`src/rtl/alu_exec_if.sv`:
```
// Issue/result bundle between register-read and the execute-stage ALU.
// Issuer drives in_valid and holds op/operands stable until a cycle where in_valid && in_ready.
interface alu_exec_if #(
  parameter int N   = 16,
  parameter int SHW = 4
);
  logic           in_valid;
  logic           in_ready;
  logic [3:0]     op;
  logic [N-1:0]   in_src;
  logic [N-1:0]   in_dst;
  logic [SHW-1:0] shamt;
  logic           out_valid;
  logic [N-1:0]   out;
  logic           carry_flag;
  logic           zero_flag;
  logic           neg_flag;

  modport master (
    output in_valid, op, in_src, in_dst, shamt,
    input  in_ready, out_valid, out, carry_flag, zero_flag, neg_flag
  );

  modport slave (
    input  in_valid, op, in_src, in_dst, shamt,
    output in_ready, out_valid, out, carry_flag, zero_flag, neg_flag
  );
endinterface

```
`src/rtl/alu_exec_unit.sv`:
```
// Registered execute-stage ALU with C/Z/N condition codes and iterative
// one-bit-per-cycle shifts that hold in_ready low while they run.
module alu_exec_unit #(
  parameter int N   = 16,
  parameter int SHW = 4
) (
  input  logic     clk,
  input  logic     rst,
  alu_exec_if.slave bus,
  output logic     dbgState
);
  typedef enum logic {IDLE = 1'b0, SHIFT = 1'b1} state_t;

  localparam logic [3:0] OpAdd   = 4'd0;
  localparam logic [3:0] OpNot   = 4'd1;
  localparam logic [3:0] OpPassD = 4'd2;
  localparam logic [3:0] OpSub   = 4'd4;
  localparam logic [3:0] OpAnd   = 4'd5;
  localparam logic [3:0] OpOr    = 4'd6;
  localparam logic [3:0] OpShl   = 4'd7;
  localparam logic [3:0] OpShr   = 4'd8;
  localparam logic [3:0] OpSetC  = 4'd9;
  localparam logic [3:0] OpClrC  = 4'd10;

  state_t         stateQ, stateD;
  logic [N-1:0]   workQ;
  logic [SHW-1:0] cntQ;
  logic           leftQ;
  logic [N-1:0]   outQ;
  logic           outValidQ, cQ, zQ, nQ;

  logic           accept, startShift, lastStep;
  logic [N:0]     sum;
  logic [N-1:0]   res, stepVal;
  logic           resC, updC, updZN, stepOut;

  assign accept     = bus.in_valid && (stateQ == IDLE);
  assign startShift = ((bus.op == OpShl) || (bus.op == OpShr)) && (bus.shamt != '0);
  assign lastStep   = (stateQ == SHIFT) && (cntQ == SHW'(1));
  assign sum        = {1'b0, bus.in_src} + {1'b0, bus.in_dst};

  // One step of the running shift; the vacated end is zero-filled.
  assign stepVal = leftQ ? {workQ[N-2:0], 1'b0} : {1'b0, workQ[N-1:1]};
  assign stepOut = leftQ ? workQ[N-1] : workQ[0];

  always_comb begin
    res   = bus.in_src;
    resC  = cQ;
    updC  = 1'b0;
    updZN = 1'b0;
    case (bus.op)
      OpAdd:   begin res = sum[N-1:0]; resC = sum[N]; updC = 1'b1; updZN = 1'b1; end
      OpNot:   begin res = ~bus.in_src; updZN = 1'b1; end
      OpPassD: begin res = bus.in_dst; updZN = 1'b1; end
      OpSub:   begin
        res   = bus.in_dst - bus.in_src;
        resC  = bus.in_src > bus.in_dst;
        updC  = 1'b1;
        updZN = 1'b1;
      end
      OpAnd:   begin res = bus.in_src & bus.in_dst; updZN = 1'b1; end
      OpOr:    begin res = bus.in_src | bus.in_dst; updZN = 1'b1; end
      // Zero-distance shifts complete here and leave C alone.
      OpShl, OpShr: begin res = bus.in_dst; updZN = 1'b1; end
      OpSetC:  begin res = bus.in_dst; resC = 1'b1; updC = 1'b1; end
      OpClrC:  begin res = bus.in_dst; resC = 1'b0; updC = 1'b1; end
      default: ;
    endcase
  end

  always_comb begin
    stateD = stateQ;
    case (stateQ)
      IDLE:    if (accept && startShift) stateD = SHIFT;
      SHIFT:   if (lastStep) stateD = IDLE;
      default: stateD = IDLE;
    endcase
  end

  always_ff @(posedge clk) begin
    if (!rst) stateQ <= IDLE;
    else      stateQ <= stateD;
  end

  always_ff @(posedge clk) begin
    if (!rst) begin
      workQ     <= '0;
      cntQ      <= '0;
      leftQ     <= 1'b0;
      outQ      <= '0;
      outValidQ <= 1'b0;
      cQ        <= 1'b0;
      zQ        <= 1'b0;
      nQ        <= 1'b0;
    end else begin
      outValidQ <= 1'b0;
      if (stateQ == SHIFT) begin
        workQ <= stepVal;
        cntQ  <= cntQ - SHW'(1);
        if (lastStep) begin
          outQ      <= stepVal;
          cQ        <= stepOut;
          zQ        <= (stepVal == '0);
          nQ        <= stepVal[N-1];
          outValidQ <= 1'b1;
        end
      end else if (accept) begin
        if (startShift) begin
          workQ <= bus.in_dst;
          cntQ  <= bus.shamt;
          leftQ <= (bus.op == OpShl);
        end else begin
          outQ      <= res;
          outValidQ <= 1'b1;
          if (updC) cQ <= resC;
          if (updZN) begin
            zQ <= (res == '0);
            nQ <= res[N-1];
          end
        end
      end
    end
  end

  assign bus.in_ready   = (stateQ == IDLE);
  assign bus.out_valid  = outValidQ;
  assign bus.out        = outQ;
  assign bus.carry_flag = cQ;
  assign bus.zero_flag  = zQ;
  assign bus.neg_flag   = nQ;
  assign dbgState       = stateQ;
endmodule

```
`src/flat_wrapper.sv`:
```
// flat-port wrapper written by rule: the top's interface ports become plain ports
module alu_exec_unit_flat 
#(
  parameter int N   = 16,
  parameter int SHW = 4
)
  (clk, rst, dbgState, bus_in_valid, bus_op, bus_in_src, bus_in_dst, bus_shamt, bus_in_ready, bus_out_valid, bus_out, bus_carry_flag, bus_zero_flag, bus_neg_flag);
  alu_exec_if #(.N(N), .SHW(SHW)) bus_i ();
  input  logic clk;
  input  logic rst;
  output logic dbgState;
  input wire logic [$bits(bus_i.in_valid)-1:0] bus_in_valid;
  input wire logic [$bits(bus_i.op)-1:0] bus_op;
  input wire logic [$bits(bus_i.in_src)-1:0] bus_in_src;
  input wire logic [$bits(bus_i.in_dst)-1:0] bus_in_dst;
  input wire logic [$bits(bus_i.shamt)-1:0] bus_shamt;
  output wire logic [$bits(bus_i.in_ready)-1:0] bus_in_ready;
  output wire logic [$bits(bus_i.out_valid)-1:0] bus_out_valid;
  output wire logic [$bits(bus_i.out)-1:0] bus_out;
  output wire logic [$bits(bus_i.carry_flag)-1:0] bus_carry_flag;
  output wire logic [$bits(bus_i.zero_flag)-1:0] bus_zero_flag;
  output wire logic [$bits(bus_i.neg_flag)-1:0] bus_neg_flag;
  assign bus_i.in_valid = bus_in_valid;
  assign bus_i.op = bus_op;
  assign bus_i.in_src = bus_in_src;
  assign bus_i.in_dst = bus_in_dst;
  assign bus_i.shamt = bus_shamt;
  assign bus_in_ready = bus_i.in_ready;
  assign bus_out_valid = bus_i.out_valid;
  assign bus_out = bus_i.out;
  assign bus_carry_flag = bus_i.carry_flag;
  assign bus_zero_flag = bus_i.zero_flag;
  assign bus_neg_flag = bus_i.neg_flag;
  alu_exec_unit #(.N(N), .SHW(SHW)) u_core (.clk(clk), .rst(rst), .bus(bus_i), .dbgState(dbgState));
endmodule
```
`config.mk`:
```
export PLATFORM = asap7
export DESIGN_NAME = alu_exec_unit_flat
export DESIGN_NICKNAME = d
export VERILOG_FILES = /design/src/rtl/alu_exec_if.sv /design/src/rtl/alu_exec_unit.sv /design/src/flat_wrapper.sv
export SDC_FILE = /design/constraint.sdc
export NUM_CORES = 1
export LEC_CHECK = 0
export ABC_AREA = 1
export BUFFER_PORTS_ARGS = -buffer_cell BUFx2_ASAP7_75t_R
export CAP_MARGIN = 10
export CORE_MARGIN = 1.2
export CORE_UTILIZATION = 40
export CORNER = BC
export DETAILED_ROUTE_END_ITERATION = 10
export GPL_TIMING_DRIVEN = 0
export SLEW_MARGIN = 20
export SYNTH_ARGS = -nofsm -noshare
export SYNTH_HDL_FRONTEND = slang
export SYNTH_SLANG_ARGS = --single-unit
```
`constraint.sdc`:
```
# times in ps, capacitances in fF
create_clock -name clk -period 432 [get_ports clk]
set_input_delay 64.8 -clock clk [delete_from_list [all_inputs] [get_ports clk]]
set_output_delay 64.8 -clock clk [all_outputs]
set_load 3 [all_outputs]
```
`asap7_excerpts/config.mk`:
```
# Some lines of asap7/config.mk
# The design's config.mk overrides what is set with ?=.
export DONT_USE_CELLS          = *x1p*_ASAP7* *xp*_ASAP7*
export DONT_USE_CELLS          += SDF* ICG*
export IO_PLACER_H             ?= M4
export IO_PLACER_V             ?= M5
export MIN_ROUTING_LAYER       ?= M2
export MIN_CLK_ROUTING_LAYER   ?= M4
export MAX_ROUTING_LAYER       ?= M7
```
`asap7_excerpts/tech.lef`:
```
# Some lines of asap7/lef/asap7_tech_1x_201209.lef
LAYER M1
  TYPE ROUTING ;
  DIRECTION VERTICAL ;
  PITCH 0.036 ;
  WIDTH 0.018 ;
END M1
LAYER M2
  TYPE ROUTING ;
  DIRECTION HORIZONTAL ;
  WIDTH 0.018 ;
  PITCH 0.045 0.036 ;
END M2
LAYER M3
  TYPE ROUTING ;
  DIRECTION VERTICAL ;
  PITCH 0.036 ;
  WIDTH 0.018 ;
END M3
LAYER M4
  TYPE ROUTING ;
  DIRECTION HORIZONTAL ;
  PITCH 0.048 ;
  WIDTH 0.024 ;
END M4
LAYER M5
  TYPE ROUTING ;
  DIRECTION VERTICAL ;
  PITCH 0.048 ;
  WIDTH 0.024 ;
END M5
LAYER M6
  TYPE ROUTING ;
  DIRECTION HORIZONTAL ;
  PITCH 0.064 ;
  WIDTH 0.032 ;
END M6
LAYER M7
  TYPE ROUTING ;
  DIRECTION VERTICAL ;
  PITCH 0.064 ;
  WIDTH 0.032 ;
  TYPE ROUTING ;
  DIRECTION VERTICAL ;
END M7
# Some lines of asap7/lef/asap7sc7p5t_28_R_1x_220121a.lef
SITE asap7sc7p5t
  CLASS CORE ;
  SIZE 0.054 BY 0.270 ;
END asap7sc7p5t
```
`asap7_excerpts/setRC.tcl`:
```
# Some lines of asap7/setRC.tcl
# kohm/um and fF/um, for estimates until the routed wires are extracted.
set_layer_rc -layer M2 -resistance 4.62311E-02 -capacitance 1.84542E-01
set_layer_rc -layer M3 -resistance 3.63251E-02 -capacitance 1.53955E-01
set_layer_rc -layer M4 -resistance 2.03083E-02 -capacitance 1.89434E-01
set_layer_rc -layer M5 -resistance 1.93005E-02 -capacitance 1.71593E-01
set_layer_rc -layer M6 -resistance 1.18619E-02 -capacitance 1.76146E-01
set_layer_rc -layer M7 -resistance 1.25311E-02 -capacitance 1.47030E-01
set_wire_rc -signal -resistance 3.23151E-02 -capacitance 1.73323E-01
set_wire_rc -clock -resistance 5.13971E-02 -capacitance 1.44549E-01
```
`asap7_excerpts/cells.lib`:
```
/* Parts of the Liberty data used for synthesis and timing (excerpt, values as in the source). It
   holds, for a selection of cell families, the type with the most total area after synthesis of run
   1. It also covers part of the worst setup path after layout of run 1. Some of that path's arcs
   have their delay table, in full. Where several tables fit an arc's edges, the slowest sets its
   delay; tables that set no delay on this path are left out. Units and nominal conditions, the same
   in each file, are given once. Other cells, attributes and tables are omitted. */
/* asap7/lib/NLDM/asap7sc7p5t_AO_RVT_FF_nldm_211120.lib.gz */
library (asap7sc7p5t_AO_RVT_FF_nldm_211120) {
  delay_model : table_lookup;
  capacitive_load_unit (1,ff);
  leakage_power_unit : "1pW";
  time_unit : "1ps";
  voltage_unit : "1V";
  input_threshold_pct_fall : 50;
  input_threshold_pct_rise : 50;
  nom_temperature : 0;
  nom_voltage : 0.77;
  output_threshold_pct_fall : 50;
  output_threshold_pct_rise : 50;
  slew_lower_threshold_pct_fall : 10;
  slew_lower_threshold_pct_rise : 10;
  slew_upper_threshold_pct_fall : 90;
  slew_upper_threshold_pct_rise : 90;
  operating_conditions (PVT_0P77V_0C) {
    process : 1;
    temperature : 0;
    voltage : 0.77;
  }
  cell (AO21x1_ASAP7_75t_R) {
    area : 0.08748;
    leakage_power () {
      value : 82.0151;
    }
    pin (Y) {
      direction : output;
      function : "(A1 * A2) + (B)";
    }
    pin (A1) {
      direction : input;
      capacitance : 0.620008;
    }
    pin (A2) {
      direction : input;
      capacitance : 0.634173;
    }
    pin (B) {
      direction : input;
      capacitance : 0.634463;
    }
  }
}
/* asap7/lib/NLDM/asap7sc7p5t_SIMPLE_RVT_FF_nldm_211120.lib.gz */
library (asap7sc7p5t_SIMPLE_RVT_FF_nldm_250407) {
  lu_table_template (delay_template_7x7) {
    variable_1 : input_net_transition;
    variable_2 : total_output_net_capacitance;
  }
  cell (MAJx2_ASAP7_75t_R) {
    area : 0.13122;
    pin (Y) {
      direction : output;
      function : "(A * B) + (A * C) + (B * C)";
      timing () {
        related_pin : "C";
        timing_sense : positive_unate;
        timing_type : combinational;
        when : "(A * !B)";
        cell_rise (delay_template_7x7) {
          index_1 ("5, 10, 20, 40, 80, 160, 320");
          index_2 ("1.44, 2.88, 5.76, 11.52, 23.04, 46.08, 92.16");
          values ( \
            "17.1537, 19.7419, 24.1581, 32.1533, 47.51, 77.9558, 138.705", \
            "18.2485, 20.8352, 25.2554, 33.2554, 48.6157, 79.0622, 139.815", \
            "20.1717, 22.7621, 27.18, 35.1827, 50.5486, 80.9877, 141.749", \
            "23.0946, 25.7364, 30.2163, 38.2822, 53.6787, 84.1276, 144.905", \
            "27.2113, 29.942, 34.5037, 42.6272, 58.0876, 88.5768, 149.359", \
            "32.2836, 35.1887, 39.9032, 48.157, 63.6137, 94.1578, 154.992", \
            "38.1136, 41.3925, 46.5212, 54.9882, 70.6203, 101.191, 162.034" \
          );
        }
      }
    }
    pin (A) {
      direction : input;
      capacitance : 0.660089;
    }
    pin (B) {
      direction : input;
      capacitance : 1.2507;
    }
    pin (C) {
      direction : input;
      capacitance : 1.07706;
    }
  }
  cell (NAND2x1_ASAP7_75t_R) {
    area : 0.08748;
    cell_leakage_power : 73.0228;
    leakage_power () {
      value : 73.0228;
    }
    pin (Y) {
      direction : output;
      function : "(!A) + (!B)";
    }
    pin (A) {
      direction : input;
      capacitance : 1.07898;
    }
    pin (B) {
      direction : input;
      capacitance : 1.08055;
    }
  }
  cell (NOR2x1_ASAP7_75t_R) {
    area : 0.08748;
    cell_leakage_power : 45.8729;
    leakage_power () {
      value : 45.8729;
    }
    pin (Y) {
      direction : output;
      function : "(!A * !B)";
      timing () {
        related_pin : "B";
        timing_sense : negative_unate;
        timing_type : combinational;
        cell_rise (delay_template_7x7) {
          index_1 ("5, 10, 20, 40, 80, 160, 320");
          index_2 ("0.72, 1.44, 2.88, 5.76, 11.52, 23.04, 46.08");
          values ( \
            "5.97304, 7.93538, 11.7201, 19.1487, 33.8854, 63.3077, 122.093", \
            "7.35075, 9.4301, 13.2457, 20.7021, 35.4657, 64.9064, 123.721", \
            "9.11875, 11.9025, 16.3684, 23.8618, 38.6546, 68.128, 126.977", \
            "11.4874, 15.1058, 20.9371, 30.0901, 45.1159, 74.5354, 133.43", \
            "14.5919, 19.3293, 27.0275, 39.0425, 57.5385, 87.6138, 146.398", \
            "18.7822, 24.9336, 34.8863, 50.7146, 75.1764, 112.421, 172.605", \
            "24.3169, 32.3296, 45.2711, 65.9873, 98.0907, 147.468, 222.148" \
          );
        }
      }
    }
    pin (A) {
      direction : input;
      capacitance : 1.08944;
    }
    pin (B) {
      direction : input;
      capacitance : 1.10419;
    }
  }
}
/* asap7/lib/NLDM/asap7sc7p5t_SEQ_RVT_FF_nldm_220123.lib */
library (asap7sc7p5t_SEQ_RVT_FF_nldm_220123) {
  cell (DFFHQNx1_ASAP7_75t_R) {
    area : 0.2916;
    leakage_power () {
      value : 150.698;
    }
    pin (QN) {
      direction : output;
      function : "IQN";
    }
    pin (CLK) {
      direction : input;
      capacitance : 0.52201;
    }
    pin (D) {
      direction : input;
      capacitance : 0.62135;
    }
    ff (IQN,IQNN) {
      clocked_on : "CLK";
      next_state : "!D";
    }
  }
}
```
* Yosys cells after proc, flatten, opt, wreduce, memory -nomap -nowiden *
Cells that the tools add are included.

word-level totals
  register bits after elaboration = 42
  bits in latches = 0
  RAM bits = 0
  bits in read-only memories = 0
  bits of input ports = 43
  output and inout port bits = 22
  word-level logic and storage cells = 89
  memories kept = 0

operators by class
  add/subtract/negate cells = 3
  $mul = 0
  divide/modulo/power cells = 0
  magnitude comparators = 1
  equality and inequality tests = 12
  shifts and indexed selects = 0
  multiplexer cells = 38
  bitwise operators = 4
  reductions and logical operators = 22

operators with widths
  cell                                           number
  two-way mux 16 bit                             8
  one-hot mux 16 bit (6 select lines)            1
  logical NOT 16 bit                             2
  two-way mux 1 bit                              24
  adder 16 x 16 -> 17 bit                        1
  bitwise AND 16 bit                             1
  == test 4 x 3 -> 1 bit, second input constant  4
  greater-than comparator 16 bit                 1
  NOT 16 bit                                     1
  bitwise OR 16 bit                              1
  subtractor 16 bit                              1
  == test 4 bit, second input constant           3
  two-way mux 4 bit                              3
  == test 4 x 1 -> 1 bit, second input constant  2
  nonzero test 2 bit                             4
  OR reduction 8 bit                             1
  AND reduction 3 bit                            2
  AND reduction 5 bit                            1
  nonzero test 5 bit                             1
  OR reduction 5 bit                             1
  == test 4 x 2 -> 1 bit, second input constant  1
  logical AND 1 bit                              4
  logical NOT 4 bit                              1
  one-hot mux 1 bit (4 select lines)             1
  other kinds (10)                               10

* Longest topological paths before layout *
Gate-level depths: netlist of run 1.

  depth after elaboration = 8
  gate-level depth with buffers = 22
  mapped depth without buffers = 22

* Least setup slack after synthesis of run 1 *
No wires, ideal clock.

  kind = input -> register
  from = in bus_in_src[0]
  to = reg u_core.zQ, in the netlist u_core.bus.zero_flag
  library setup time = 15.2 ps
  arrival = 387.3 ps
  path slack = 29.6 ps
  stages = 22
  buffers on the path = 1
  cell sequence = BUFx2 -> NAND2x1 -> INVx1 -> FAx1 -> MAJx2 -> AOI21x1 -> INVx2 -> NAND2x1 -> AOI21x1 -> NOR2x1 -> NOR2x1 -> OA22x2 -> FAx1 -> NOR2x1 -> AOI221x1 -> AND3x1 -> OAI21x1 -> NOR3x1 -> NAND2x1 -> NOR3x1 -> AOI21x1 -> AOI21x1

between the ends
  word-level cells in the longest chain between the ends = 7

ends and longest elaborated chain
  element                                                RTL line              RTL
  start, declared                                        flat_wrapper.sv:14    input wire logic [$bits(bus_i.in_src)-1:0] bus_in_src;
  adder 16 x 16 -> 17 bit, or another cell as far along  alu_exec_unit.sv:40   assign sum = {1'b0, bus.in_src} + {1'b0, bus.in_dst};
  one-hot mux 16 bit (6 select lines) *                  alu_exec_unit.sv:51   case (bus.op)
  logical NOT 16 bit *                                   alu_exec_unit.sv:117  zQ <= (res == '0);
  two-way mux 1 bit *                                    alu_exec_unit.sv:116  if (updZN) begin
  two-way mux 1 bit *                                    alu_exec_unit.sv:108  if (startShift) begin
  two-way mux 1 bit *                                    alu_exec_unit.sv:107  end else if (accept) begin
  two-way mux 1 bit *                                    alu_exec_unit.sv:97   if (stateQ == SHIFT) begin
  end signal, assigned                                   alu_exec_unit.sv:103  zQ <= (stepVal == '0);
  end signal, assigned                                   alu_exec_unit.sv:117
  end, declared                                          alu_exec_unit.sv:30   logic outValidQ, cQ, zQ, nQ;

Every way passes the cells marked *; elsewhere a longest branch is shown, timed or not. The select of a mux whose other input is x is not followed.
A chain may end at the register's enable or synchronous reset.

* Final worst setup path of run 1 *
  from = in bus_in_dst[0]
  to = reg u_core.zQ, in the netlist u_core.bus.zero_flag

between the ends
  word-level cells in the longest chain between the ends = 7

ends and longest elaborated chain
  element                                                RTL line              RTL
  start, declared                                        flat_wrapper.sv:15    input wire logic [$bits(bus_i.in_dst)-1:0] bus_in_dst;
  adder 16 x 16 -> 17 bit, or another cell as far along  alu_exec_unit.sv:40
  one-hot mux 16 bit (6 select lines) *                  alu_exec_unit.sv:51
  logical NOT 16 bit *                                   alu_exec_unit.sv:117
  two-way mux 1 bit *                                    alu_exec_unit.sv:116
  two-way mux 1 bit *                                    alu_exec_unit.sv:108
  two-way mux 1 bit *                                    alu_exec_unit.sv:107
  two-way mux 1 bit *                                    alu_exec_unit.sv:97

Marks and branches as above.

* The excerpt's cells in the synthesized netlist of run 1 *
instances and area
  cell                           number  area of all instances (um^2)
  DFFHQNx1                       42      12.247
  NOR2x1                         111     9.710
  NAND2x1                        98      8.573
  AO21x1                         91      7.961
  MAJx2                          5       0.656
  types not in the excerpt (35)  467     44.673
  all cells                      814     83.820

* Worst setup path after layout of run 1, arc by arc *
Extracted parasitics: loads include the wires, and delays are computed at the effective capacitance, not at the whole load.

launch
  kind = input -> register
  arrival at the input port = 64.8 ps

arc by arc
  cell      timing arc  edge in and out  input wire delay (ps)  input transition (ps)  fanout  load (fF)  arc delay (ps)
  BUFx2     A to Y      rise to rise     0.0                    0.1                    4       5.68       16.7
  INVx1     A to Y      rise to fall     2.0                    21.9                   2       2.48       13.5
  NAND2x1   B to Y      fall to rise     0.2                    17.5                   3       4.18       19.7
  INVx1     A to Y      rise to fall     0.4                    31.6                   1       1.68       12.6
  FAx1      CI to CON   fall to rise     0.1                    15.9                   3       3.47       31.1
  MAJx2     C to Y      rise to rise     0.5                    55.6                   1       1.27       24.4
  AOI21x1   A2 to Y     rise to fall     0.1                    9.0                    3       4.24       13.7
  INVx2     A to Y      fall to rise     0.8                    25.5                   2       2.12       10.5
  NAND2x1   B to Y      rise to fall     0.1                    12.8                   2       2.34       10.5
  AOI21x1   A2 to Y     fall to rise     0.3                    14.8                   2       3.14       15.9
  NOR2x1    B to Y      rise to fall     0.8                    24.6                   2       2.38       14.9
  NOR2x1    B to Y      fall to rise     0.2                    18.1                   1       0.82       9.1
  OA22x2    B1 to Y     rise to rise     0.1                    11.5                   1       2.12       19.3
  FAx1      CI to CON   rise to fall     0.2                    11.0                   2       1.99       18.1
  FAx1      CON to SN   fall to rise     0.0                    30.9                   1       1.28       17.9
  NOR2x1    A to Y      rise to fall     0.1                    35.2                   1       1.02       14.3
  AOI221x1  C to Y      fall to rise     0.0                    16.8                   1       0.71       12.1
  AND3x1    A to Y      rise to rise     0.1                    18.9                   1       1.61       22.7
  OAI21x1   B to Y      rise to fall     0.2                    14.5                   2       2.84       13.4
  NOR3x1    B to Y      fall to rise     0.4                    18.4                   1       1.29       12.6
  NAND2x1   B to Y      rise to fall     0.1                    15.4                   1       1.52       9.2
  NOR3x1    A to Y      fall to rise     0.1                    12.0                   1       1.65       10.9
  AOI21x1   A2 to Y     rise to fall     0.4                    16.5                   1       1.95       10.5
  AOI21x1   A2 to Y     fall to rise     0.4                    14.7                   1       0.67       9.5

end of the path
  arrival = 435.4 ps
  data required time = 466.0 ps
  path slack = 30.6 ps

==> run metrics, run 1 <==
vias in the first global route=6,041; Setup Crit Path Kind=input port to register; Area Growth Syn to Fin=8.78%; share of cells above drive strength 1=0.271; area of placed instances=roughly 90 um^2; die width=16.9 um; placed wire-length estimate=around 1700 um; Setup crit start kind=input port; average size of a mapped cell=0.103 um^2; count of pins over their slew limit=0; Fin Hold WS=approximately 43 ps; gr usage total=0.0874; switching power=0.000233 W; RSZ-0062 raised after global routing=false; crit path DAT=roughly 440 ps; Power Dens Cells=~6000 nW/um^2; R2R setup slack=about 170 ps; switching part of the total=0.423; Die ar.=about 280 um^2; global-route wire length before repair=~3200 um; # rows=between 50 and 60; max-cap violations=0; Worst-Skew Late Latency=~43 ps; WL M3=about 1000 um; Rel. slew slack=0.793; worst setup path end=u_core.bus.zero_flag$_SDFFE_PN0P_; grt ovf=0; final-report hold violation count=0; largest net degree at the start of global routing=14; DR WL/cell=2.10 um; die height=16.9 um; R2R Path End=u_core.bus.out[10]$_SDFFE_PN0P_; Critical Path Fanout Max=4; Total Nets Final=a little over 900; Syn. warnings=1; CORE AREA=206 um^2; Synth top area share=0.146; M4 WL=~140 um; Sink Count=42; Slew @ Worst Pin=66.2 ps; via count=~6,600; clock skew=~2.5 ps; clock share of power=0.159; largest family of logic cells by synthesized area=simple AND/OR/NAND/NOR gates; Seq/Total Area, Yosys=0.146; cell taking the most area after synthesis=DFFHQNx1; library cells used by synthesis=40; Finished Cell Area=between 90 and 100 um^2; CTS Root Buffer Type=BUFx4; critical path required time=between 400 and 500 ps; XOR/XNOR share of the synthesized area=0.0537; Tcrit/Tclk final=0.929; postcts setup bufs=0; M2 WL=847 um; post-synthesis compound-gate area fraction=0.331; final setup vio count=0; drc violations=0; Simple-Gate Fraction of Synth Area=0.343; async set-reset flop share out of synthesis=0; fillcell total=1,251; min cycle time layout=approximately 400 ps; total CTS buffers=5; I/O Buffers=48; Post-Syn Area=83.8 um^2; R2R Path Start=u_core.dbgState$_SDFF_PN0_; combinational power share=0.543; CTS tree=done; Mapped Cells=between 800 and 900; r2r worst-path depth=8; total power=between 0.0005 and 0.0006 W; P_leak=a little under 60 nW; status=complete, no violations; Reg area=roughly 12 um^2; adder-cell share of the synthesized area=0.0151; post-cts sizing count=0; Initial DRT Pass Iterations=4; Hold Buf Count CTS=0; Pint=roughly 0.00032 W; class of the worst hold path=register to register; clock buffer depth=2; syn nets=860; via/cell ratio=6.75; Detailed Route Iter0 Violations=84; clk slew on worst S/H paths=roughly 18 ps; top cells by area, synth=DFFHQNx1 (15%), NOR2x1 (12%), NAND2x1 (10%); most frequent cells in the layout=INVx1 (125), NOR2x1 (111), NAND2x1 (98), AO21x1 (91), BUFx2 (77); post-route ant nets=0; Initial Utilization=0.406; Reg power frac=0.298; max frequency=about 2500 MHz; WL final=between 2000 and 2500 um; multi-input combinational cell area=about 62 um^2; worst vdd ir=2010 uV; I/O pin total=65; post-synthesis register bit count=between 40 and 50; Top FF cell, synth=DFFHQNx1; CP startpoint=bus_in_dst[0]; Setup TNS=0 ps; CP Capture Type=register; gpl congestion=roughly 0.57; htree depth=2; Antenna Cells=0; commonest non-fill, non-tap cell in the layout=INVx1
-- cell type report --
type,instances,share of cell area
well taps,106,0.0339
plain buffers,39,0.0360
inverters,133,0.0659
flip-flops and latches,42,0.134
clock buffers,6,0.00688
multi-input cells,600,0.683
repair buffers,48,0.0384
clock inverters,2,0.00160
-- power groups by stage --
stage / clock (W) / combinational (W) / sequential, W
global route: 0.0000929 / 0.000313 / 0.000165
floorplan: 0 / 0.000254 / 0.000170
CTS: 0.0000886 / 0.000301 / 0.000165
global placement: 0 / 0.000299 / 0.000170
detailed placement: 0 / 0.000300 / 0.000170
finish: 0.0000875 / 0.000299 / 0.000165
-- metal layers --
layer | GRT usage | vias to the layer above | share of wire
M1 | - | 2718 | -
M2 | 0.210 | 3569 | 0.41
M3 | 0.183 | 266 | 0.50
M4 | 0.0110 | 39 | 0.066
M5 | 0.0156 | 0 | 0.023
M6 | 0 | 0 | 0
M7 | 0 | - | 0
-- cells by family after synthesis --
group / count (synthesis)
AND/OR/NAND/NOR: 305
AO/OA/AOI/OAI: 259
buffers and inverters: 172
flip-flops: 42
XOR/XNOR: 28
adder cells (fa/ha/maj): 8
-- Yosys cell counts (3+ instances only) --
cell type and number:
MAJx2 5, OAI21x1 47, INVx1 125, NAND2x1 98, AO21x1 91, BUFx6f 5
NOR2x2 3, OA211x2 5, NOR2x1 111, OA21x2 34, BUFx3 5, INVx3 3
NAND3x1 8, BUFx2 29, AND4x1 5, AOI21x1 63, AND3x1 10, AO221x1 5
OR2x2 5, NAND2x2 3, XNOR2x2 9, OA22x2 3, DFFHQNx1 42, INVx2 4
FAx1 3, AND2x2 46, AOI221x1 3, XOR2x2 18, NOR3x1 10
-- critical path, cell delays in order --
cell and delay (ps):
BUFx2 17, INVx1 13, NAND2x1 20, INVx1 13, FAx1 31, MAJx2 24
AOI21x1 14, INVx2 11, NAND2x1 11, AOI21x1 16, NOR2x1 15, NOR2x1 9
OA22x2 19, FAx1 36, NOR2x1 14, AOI221x1 12, AND3x1 23, OAI21x1 13
NOR3x1 13, NAND2x1 9, NOR3x1 11, AOI21x1 11, AOI21x1 9
-- metrics by stage --
stage                     utilization  worst slack, ps  instances
after floorplan                     -             29.6        814
after global placement          0.438            -16.8        968
after detailed placement        0.438            -16.7        968
after CTS                       0.442             31.7        976
after global routing            0.442             14.9        976
final                           0.442             30.6        976
-- worst min path at each step --
stage          cells after the start  slack (ps)                      startpoint                        endpoint
2_1_floorplan                      1          41  u_core.bus.out[5]$_SDFFE_PN0P_  u_core.bus.out[5]$_SDFFE_PN0P_
3_3_place_gp                       1          43  u_core.bus.out[5]$_SDFFE_PN0P_  u_core.bus.out[5]$_SDFFE_PN0P_
3_5_place_dp                       1          43  u_core.bus.out[5]$_SDFFE_PN0P_  u_core.bus.out[5]$_SDFFE_PN0P_
4_1_cts                            1          43  u_core.bus.out[5]$_SDFFE_PN0P_  u_core.bus.out[5]$_SDFFE_PN0P_
5_1_grt                            4          45                    bus_shamt[1]     u_core.cntQ[1]$_SDFFE_PN0P_
6_report                           1          43  u_core.bus.out[5]$_SDFFE_PN0P_  u_core.bus.out[5]$_SDFFE_PN0P_
-- state kept, by name (all words and copies together), names as in the netlist --
register / cells
u_core.bus.out: 16
u_core.workQ: 16
u_core.cntQ: 4
u_core.bus.carry_flag: 1
u_core.bus.neg_flag: 1
u_core.bus.out_valid: 1
u_core.bus.zero_flag: 1
u_core.dbgState: 1
u_core.leftQ: 1
Power figures use the tool's default switching activity.
==> inputs of run 2 (changes only) <==
MAX_ROUTING_LAYER = M5   (was default)
==> run 2 against run 1 <==
Against the previous run:
- flip-flop and latch count unchanged
- sequential power about the same
- die area stayed put
- critical endpoint unchanged
==> run metrics, run 2 (synthesis gave the netlist of run 1 again) <==
status=complete, no violations; gpl congestion=0.651 (+13%); CORE AREA=206 um^2 (unchanged); Final Instance Count excl. Fillers=976 (unchanged); R2R Path Start=u_core.dbgState$_SDFF_PN0_; most frequent cells in the layout=INVx1 (125), NOR2x1 (111), NAND2x1 (98), AO21x1 (91), BUFx2 (77); Fin Hold WS=43.3 ps (-0.0172 ps); gr usage total=0.114 (+0.0263); critical path required time=466 ps (about the same); dpl cells=968 (unchanged); grt ovf=0 (unchanged); Slew @ Worst Pin=65.5 ps (-0.713 ps); commonest non-fill, non-tap cell in the layout=INVx1; clock skew=2.65 ps (+0.140 ps); htree depth=2 (unchanged); worst setup path end=u_core.bus.zero_flag$_SDFFE_PN0P_; max-cap violations=0 (unchanged); Setup Crit Path Kind=input port to register; Rel. slew slack=0.795 (+0.00223); final-report hold violation count=0 (unchanged); max frequency=2500 MHz (+0.40%); share of cells above drive strength 1=0.271 (unchanged); Worst-Skew Late Latency=43 ps (about the same); total CTS buffers=5 (unchanged); final setup vio count=0 (unchanged); min-delay src=u_core.bus.out[5]$_SDFFE_PN0P_; Setup crit start kind=input port; Power Dens Cells=6050 nW/um^2 (about the same); I/O Buffers=48 (unchanged); via/cell ratio=6.78 (+0.33%); Finished Cell Area=91.2 um^2 (unchanged); largest net degree at the start of global routing=14 (unchanged); class of the worst hold path=register to register; via count=6,614 (+0.33%); clk slew on worst S/H paths=18 ps (about the same); Antenna Cells=0 (unchanged); die width=16.9 um (unchanged); WL final=2060 um (+0.24%); die height=16.9 um (unchanged); drc violations=0 (unchanged); CP cell instances=BUFx2, INVx1, NAND2x1, INVx1, FAx1, MAJx2, AOI21x1, INVx2, NAND2x1, AOI21x1, NOR2x1, NOR2x1, OA22x2, FAx1, NOR2x1, AOI221x1, AND3x1, OAI21x1, NOR3x1, NAND2x1, NOR3x1, AOI21x1, AOI21x1; Tcrit/Tclk final=0.926 (-0.00373); CP startpoint=bus_in_dst[0]; Initial DRT Pass Iterations=4 (unchanged); CTS tree=done; post-route ant nets=0 (unchanged); global-route wire length before repair=3160 um (about the same); worst vdd ir=2010 uV (+0.19%); clock buffer depth=2 (unchanged); Sink Count=42 (unchanged); Critical Path Fanout Max=4 (unchanged); Total Nets Final=915 (unchanged); fillcell total=1,251 (unchanged); Die ar.=285 um^2 (unchanged); r2r worst-path depth=8 (unchanged); area of placed instances=90.4 um^2 (unchanged); CTS Root Buffer Type=BUFx4; Initial Utilization=0.406 (unchanged); DR WL/cell=2.11 um (+0.24%); post-cts sizing count=0 (unchanged); count of pins over their slew limit=0 (unchanged); Worst path max stage delay=36 ps (about the same); vias in the first global route=6,035 (-0.099%); crit path DAT=434 ps (-2 ps); CP Capture Type=register; I/O pin total=65 (unchanged); # rows=53 (unchanged); min cycle time layout=400 ps (-1.61 ps); RSZ-0062 raised after global routing=false; Finished Core Util=0.442 (unchanged); most frequent CP cell=AOI21x1; postcts setup bufs=0 (unchanged); Detailed Route Iter0 Violations=81 (-3.6%); R2R setup slack=173 ps (about the same); R2R Path End=u_core.bus.out[10]$_SDFFE_PN0P_; Area Growth Syn to Fin=8.78% (unchanged); placed wire-length estimate=1710 um (unchanged); P_leak=57.9 nW (unchanged); slowest cell on the critical path=FAx1; Hold Buf Count CTS=0 (unchanged)
==> run 2: cell counts in the layout (fill, tap and decap cells not counted) <==
No cell type changed its count.
==> run 2: area by class of cell <==
type	count	area, um^2	area share
Clock buffer	6	0.627	0.00688
Inverter	133	6.01	0.0659
Timing Repair Buffer	48	3.50	0.0384
Buffer	39	3.28	0.0360
Clock inverter	2	0.146	0.00160
Multi-Input combinational cell	600	62.3	0.683
Sequential cell	42	12.2	0.134
Tap cell	106	3.09	0.0339
==> run 2: metal layers <==
layer / global-route usage / routed length (um) / up-vias
M7: - / 0 / -
M6: - / 0 / 0
M1: - / - / 2718
M3: 0.183 / 1020 / 265
M5: 0.0160 / 50 / 0
M2: 0.213 / 869 / 3589
M4: 0.00880 / 116 / 42
==> run 2: stage by stage <==
step	power [W]	setup slack [ps]	TNS [ps]
floorplan	0.000423	29.6	0
global route	0.000571	14.9	0
finish	0.000552	32.2	0
global placement	0.000469	-17.0	-17.0
detailed placement	0.000470	-16.9	-16.9
CTS	0.000554	31.6	0
==> run 2: critical path: cells and delay by family <==
family	cells	cell delay [ps]
buf+inv	4	53
simple gates	9	124
compound gates	7	95
fa+ha+maj	3	91
==> run 2: worst min-delay path by stage <==
stage,endpoint,depth (start not counted)
after floorplan,u_core.bus.out[5]$_SDFFE_PN0P_,1
after global placement,u_core.bus.out[5]$_SDFFE_PN0P_,1
after detailed placement,u_core.bus.out[5]$_SDFFE_PN0P_,1
after CTS,u_core.bus.out[5]$_SDFFE_PN0P_,1
after global routing,u_core.cntQ[1]$_SDFFE_PN0P_,4
final,u_core.bus.out[5]$_SDFFE_PN0P_,1
==> run 2: power breakdown <==
part	internal, W	switching [W]	total (W)
clock network	0.0000359	0.0000517	0.0000876
logic	0.000122	0.000177	0.000299
registers	0.000160	0.00000448	0.000165
total	0.000318	0.000233	0.000552
==> inputs of run 3 (changes only) <==
ABC_AREA = default   (was 1)
==> run 3 against run 2 <==
Against the previous run:
- worst hold slack got worse by 2.5 ps
- cell count decreased by 4.0%
- via count increased by 10%
- power increased by 2.3%
- die area increased by 1.9%
- clock power decreased by 2%
- global-route usage increased by 1.1 points
- non-clock buffer count increased by 34
- synthesized cell count decreased by 4.8%
- clock skew increased by 0.22 ps
- register-to-register slack improved by 16 ps
- area after synthesis increased by 2.3%
==> run metrics, run 3 <==
syn nets=821 (-4.5%); CTS Root Buffer Type=BUFx4; DR WL/cell=2.53 um (+20%); Power Dens Cells=6050 nW/um^2 (about the same); most frequent cells after synthesis=AO21x1 (85), INVx1 (69), AND2x2 (64); Top delay family on crit path=adder cells; adder-cell share of the synthesized area=0.0347 (+0.0196); M3 Track Usage GR=0.208 (+0.0247); critical path required time=465 ps (about the same); Area Growth Syn to Fin=8.79% (about the same); Slew @ Worst Pin=53.3 ps (-12.2 ps); I/O pin total=65 (unchanged); clk slew on worst S/H paths=20 ps (about the same); Worst path max stage delay=35 ps (about the same); Setup Crit Path Kind=input port to register; library cells used by synthesis=46 (+15%); async set-reset flop share out of synthesis=0 (unchanged); Mapped Cells=775 (-4.8%); pre-CTS setup slack=-47.4 ps (-30.6 ps); M4 GRT Util=0.0109 (+0.00212); Rel. slew slack=0.834 (+0.0382); WL final=2370 um (+15%); crit path DAT=454 ps (+20 ps); Seq/Total Area, Yosys=0.143 (-0.00323); Worst-Skew Late Latency=44 ps (about the same); final setup vio count=0 (unchanged); most frequent cells in the layout=BUFx2 (98), AO21x1 (85), INVx1 (67), AND2x2 (63), OA21x2 (63); slowest cell on the critical path=OR5x1; clock skew=2.88 ps (+0.223 ps); average size of a mapped cell=0.111 um^2 (+7.4%); P_leak=61.8 nW (+6.7%); gr usage total=0.125 (+0.0111); top-count cell post-synth=AO21x1; area of placed instances=92.2 um^2 (+2.0%); post-synthesis compound-gate area fraction=0.397 (+0.0662); status=complete, no violations; vias in the first global route=6,449 (+6.9%); Critical Path Fanout Max=8 (+4); Sink Count=42 (unchanged); class of the worst hold path=input port to register; Final Instance Count excl. Fillers=937 (-4.0%); count of pins over their slew limit=0 (unchanged); post-synthesis register bit count=42 (unchanged); total CTS buffers=5 (unchanged); CORE AREA=209 um^2 (+1.1%); drc violations=0 (unchanged); CP cell instances=BUFx2, INVx2, FAx1, INVx1, MAJx2, AO211x2, AO31x2, NAND2x1, MAJx2, MAJx2, MAJx2, FAx1, NAND2x1, AO33x2, AO221x1, AO211x2, OR3x1, OR5x1, AOI221x1; dpl cells=926 (-4.3%); Top FF cell, synth=DFFHQNx1; Synth top area share=0.143 (-0.00323); gr busiest metal=M2; worst vdd ir=2520 uV (+25%); I/O Buffers=45 (-6.3%); gpl congestion=0.700 (+7.5%); CP Capture Type=register; Setup crit start kind=input port; total power=0.000564 W (+2.3%); post-route ant nets=0 (unchanged); Detailed Route Iter0 Violations=169 (+110%); Buf+Inv Stages, Crit Path=3 (-1); M2 usage=0.228 (+0.0156); CTS tree=done; htree depth=2 (unchanged); commonest non-fill, non-tap cell in the layout=BUFx2; global-route wire length before repair=3530 um (+12%); share of cells above drive strength 1=0.489 (+0.217); Post-Syn Area=85.7 um^2 (+2.3%); Tcrit/Tclk final=0.974 (+0.0482); Finished Cell Area=93.3 um^2 (+2.3%); die height=17.0 um (+0.97%); Antenna Cells=0 (unchanged); largest family of logic cells by synthesized area=compound AO/OA/AOI/OAI gates; fillcell total=1,192 (-4.7%); Total Nets Final=876 (-4.3%); largest net degree at the start of global routing=15 (+1); clock buffer depth=2 (unchanged); die width=17.0 um (+0.97%); grt ovf=0 (unchanged); final-report hold violation count=0 (unchanged); Fin Hold WS=40.7 ps (-2.54 ps); max frequency=2380 MHz (-5.0%); placed wire-length estimate=1870 um (+9.6%); cell taking the most area after synthesis=DFFHQNx1; # rows=53 (unchanged); Final WS setup=11.3 ps (-20.8 ps); XOR/XNOR share of the synthesized area=0.0619 (+0.00817); via count=7,305 (+10%); via/cell ratio=7.80 (+15%); Die ar.=290 um^2 (+1.9%); top cells by area, synth=DFFHQNx1 (14%), AO21x1 (8.7%), OA21x2 (7.5%); RSZ-0062 raised after global routing=false; max-cap violations=0 (unchanged); Initial Utilization=0.411 (+0.00457); Simple-Gate Fraction of Synth Area=0.259 (-0.0840); Syn. warnings=1 (unchanged); min cycle time layout=421 ps (+20.8 ps); Initial DRT Pass Iterations=4 (unchanged); most frequent CP cell=MAJx2
==> run 3: cell types whose count changed after synthesis, sizes merged, moves of 41 or more <==
cell	change
NOR2	-73
OAI21	-41
NAND2	-62
AOI21	-52
INV	-63
==> run 3: cells by family after synthesis <==
kind of cell,Yosys count
buffers and inverters,143
adder cells (fa/ha/maj),21
AO/OA/AOI/OAI,292
flip-flops,42
AND/OR/NAND/NOR,244
XOR/XNOR,33
==> run 3: final timing paths <==
check / from / slack [ps] / to / cells after the start
worst min register to register: u_core.bus.zero_flag$_SDFFE_PN0P_ / 44 / u_core.bus.zero_flag$_SDFFE_PN0P_ / 1
worst max register to register: u_core.dbgState$_SDFF_PN0_ / 189 / u_core.bus.zero_flag$_SDFFE_PN0P_ / 8
worst min-delay path: rst / 41 / u_core.bus.out_valid$_SDFF_PN0_ / 2
worst max-delay path: bus_in_dst[1] / 11 / u_core.bus.zero_flag$_SDFFE_PN0P_ / 19
==> run 3: cell type report <==
cell class                 instances  area, um^2  area share
buffer                            73        5.89      0.0632
clock inverter                     3       0.248     0.00266
timing repair buffer              48        3.56      0.0381
clock buffer                       5       0.510     0.00547
tap                              106        3.09      0.0331
sequential                        42        12.2       0.131
inverter                          70        3.11      0.0333
multi-input combinational        590        64.6       0.693
==> run 3: timing repair <==
item	CTS	global route
hold buffers	0	0
setup endpoints to repair	1	1
resized for setup	1	2
pin swaps	1	3
setup buffers	0	3
==> run 3: routing by layer <==
metal | up-vias | routed length (um)
M3 | 403 | 1190
M6 | 0 | 0
M7 | - | 0
M5 | 0 | 35
M1 | 2872 | -
M4 | 36 | 193
M2 | 3994 | 951
==> run 3: power breakdown <==
part / internal (W) / total, W / switching [W] / leakage [nW]
Sequential: 0.000160 / 0.000166 / 0.00000565 / 6.85
Clock: 0.0000323 / 0.0000862 / 0.0000539 / 0.560
Combinational: 0.000156 / 0.000313 / 0.000156 / 54.4
Total: 0.000348 / 0.000564 / 0.000216 / 61.8
==> run 3: worst register-to-register path, stage delays in order (launching register included) <==
cell and delay, ps:
DFFHQNx1 40, BUFx2 22, INVx1 15, AO221x1 25, AO221x1 26, OR5x1 30
OR4x1 27, OR5x1 36, AOI221x1 13
==> run 3: through the flow <==
step,TNS (ps),util
2_1_floorplan,0,-
3_3_place_gp,-95.4,0.442
6_report,0,0.447
4_1_cts,0,0.446
3_5_place_dp,-94.6,0.442
5_1_grt,0,0.447
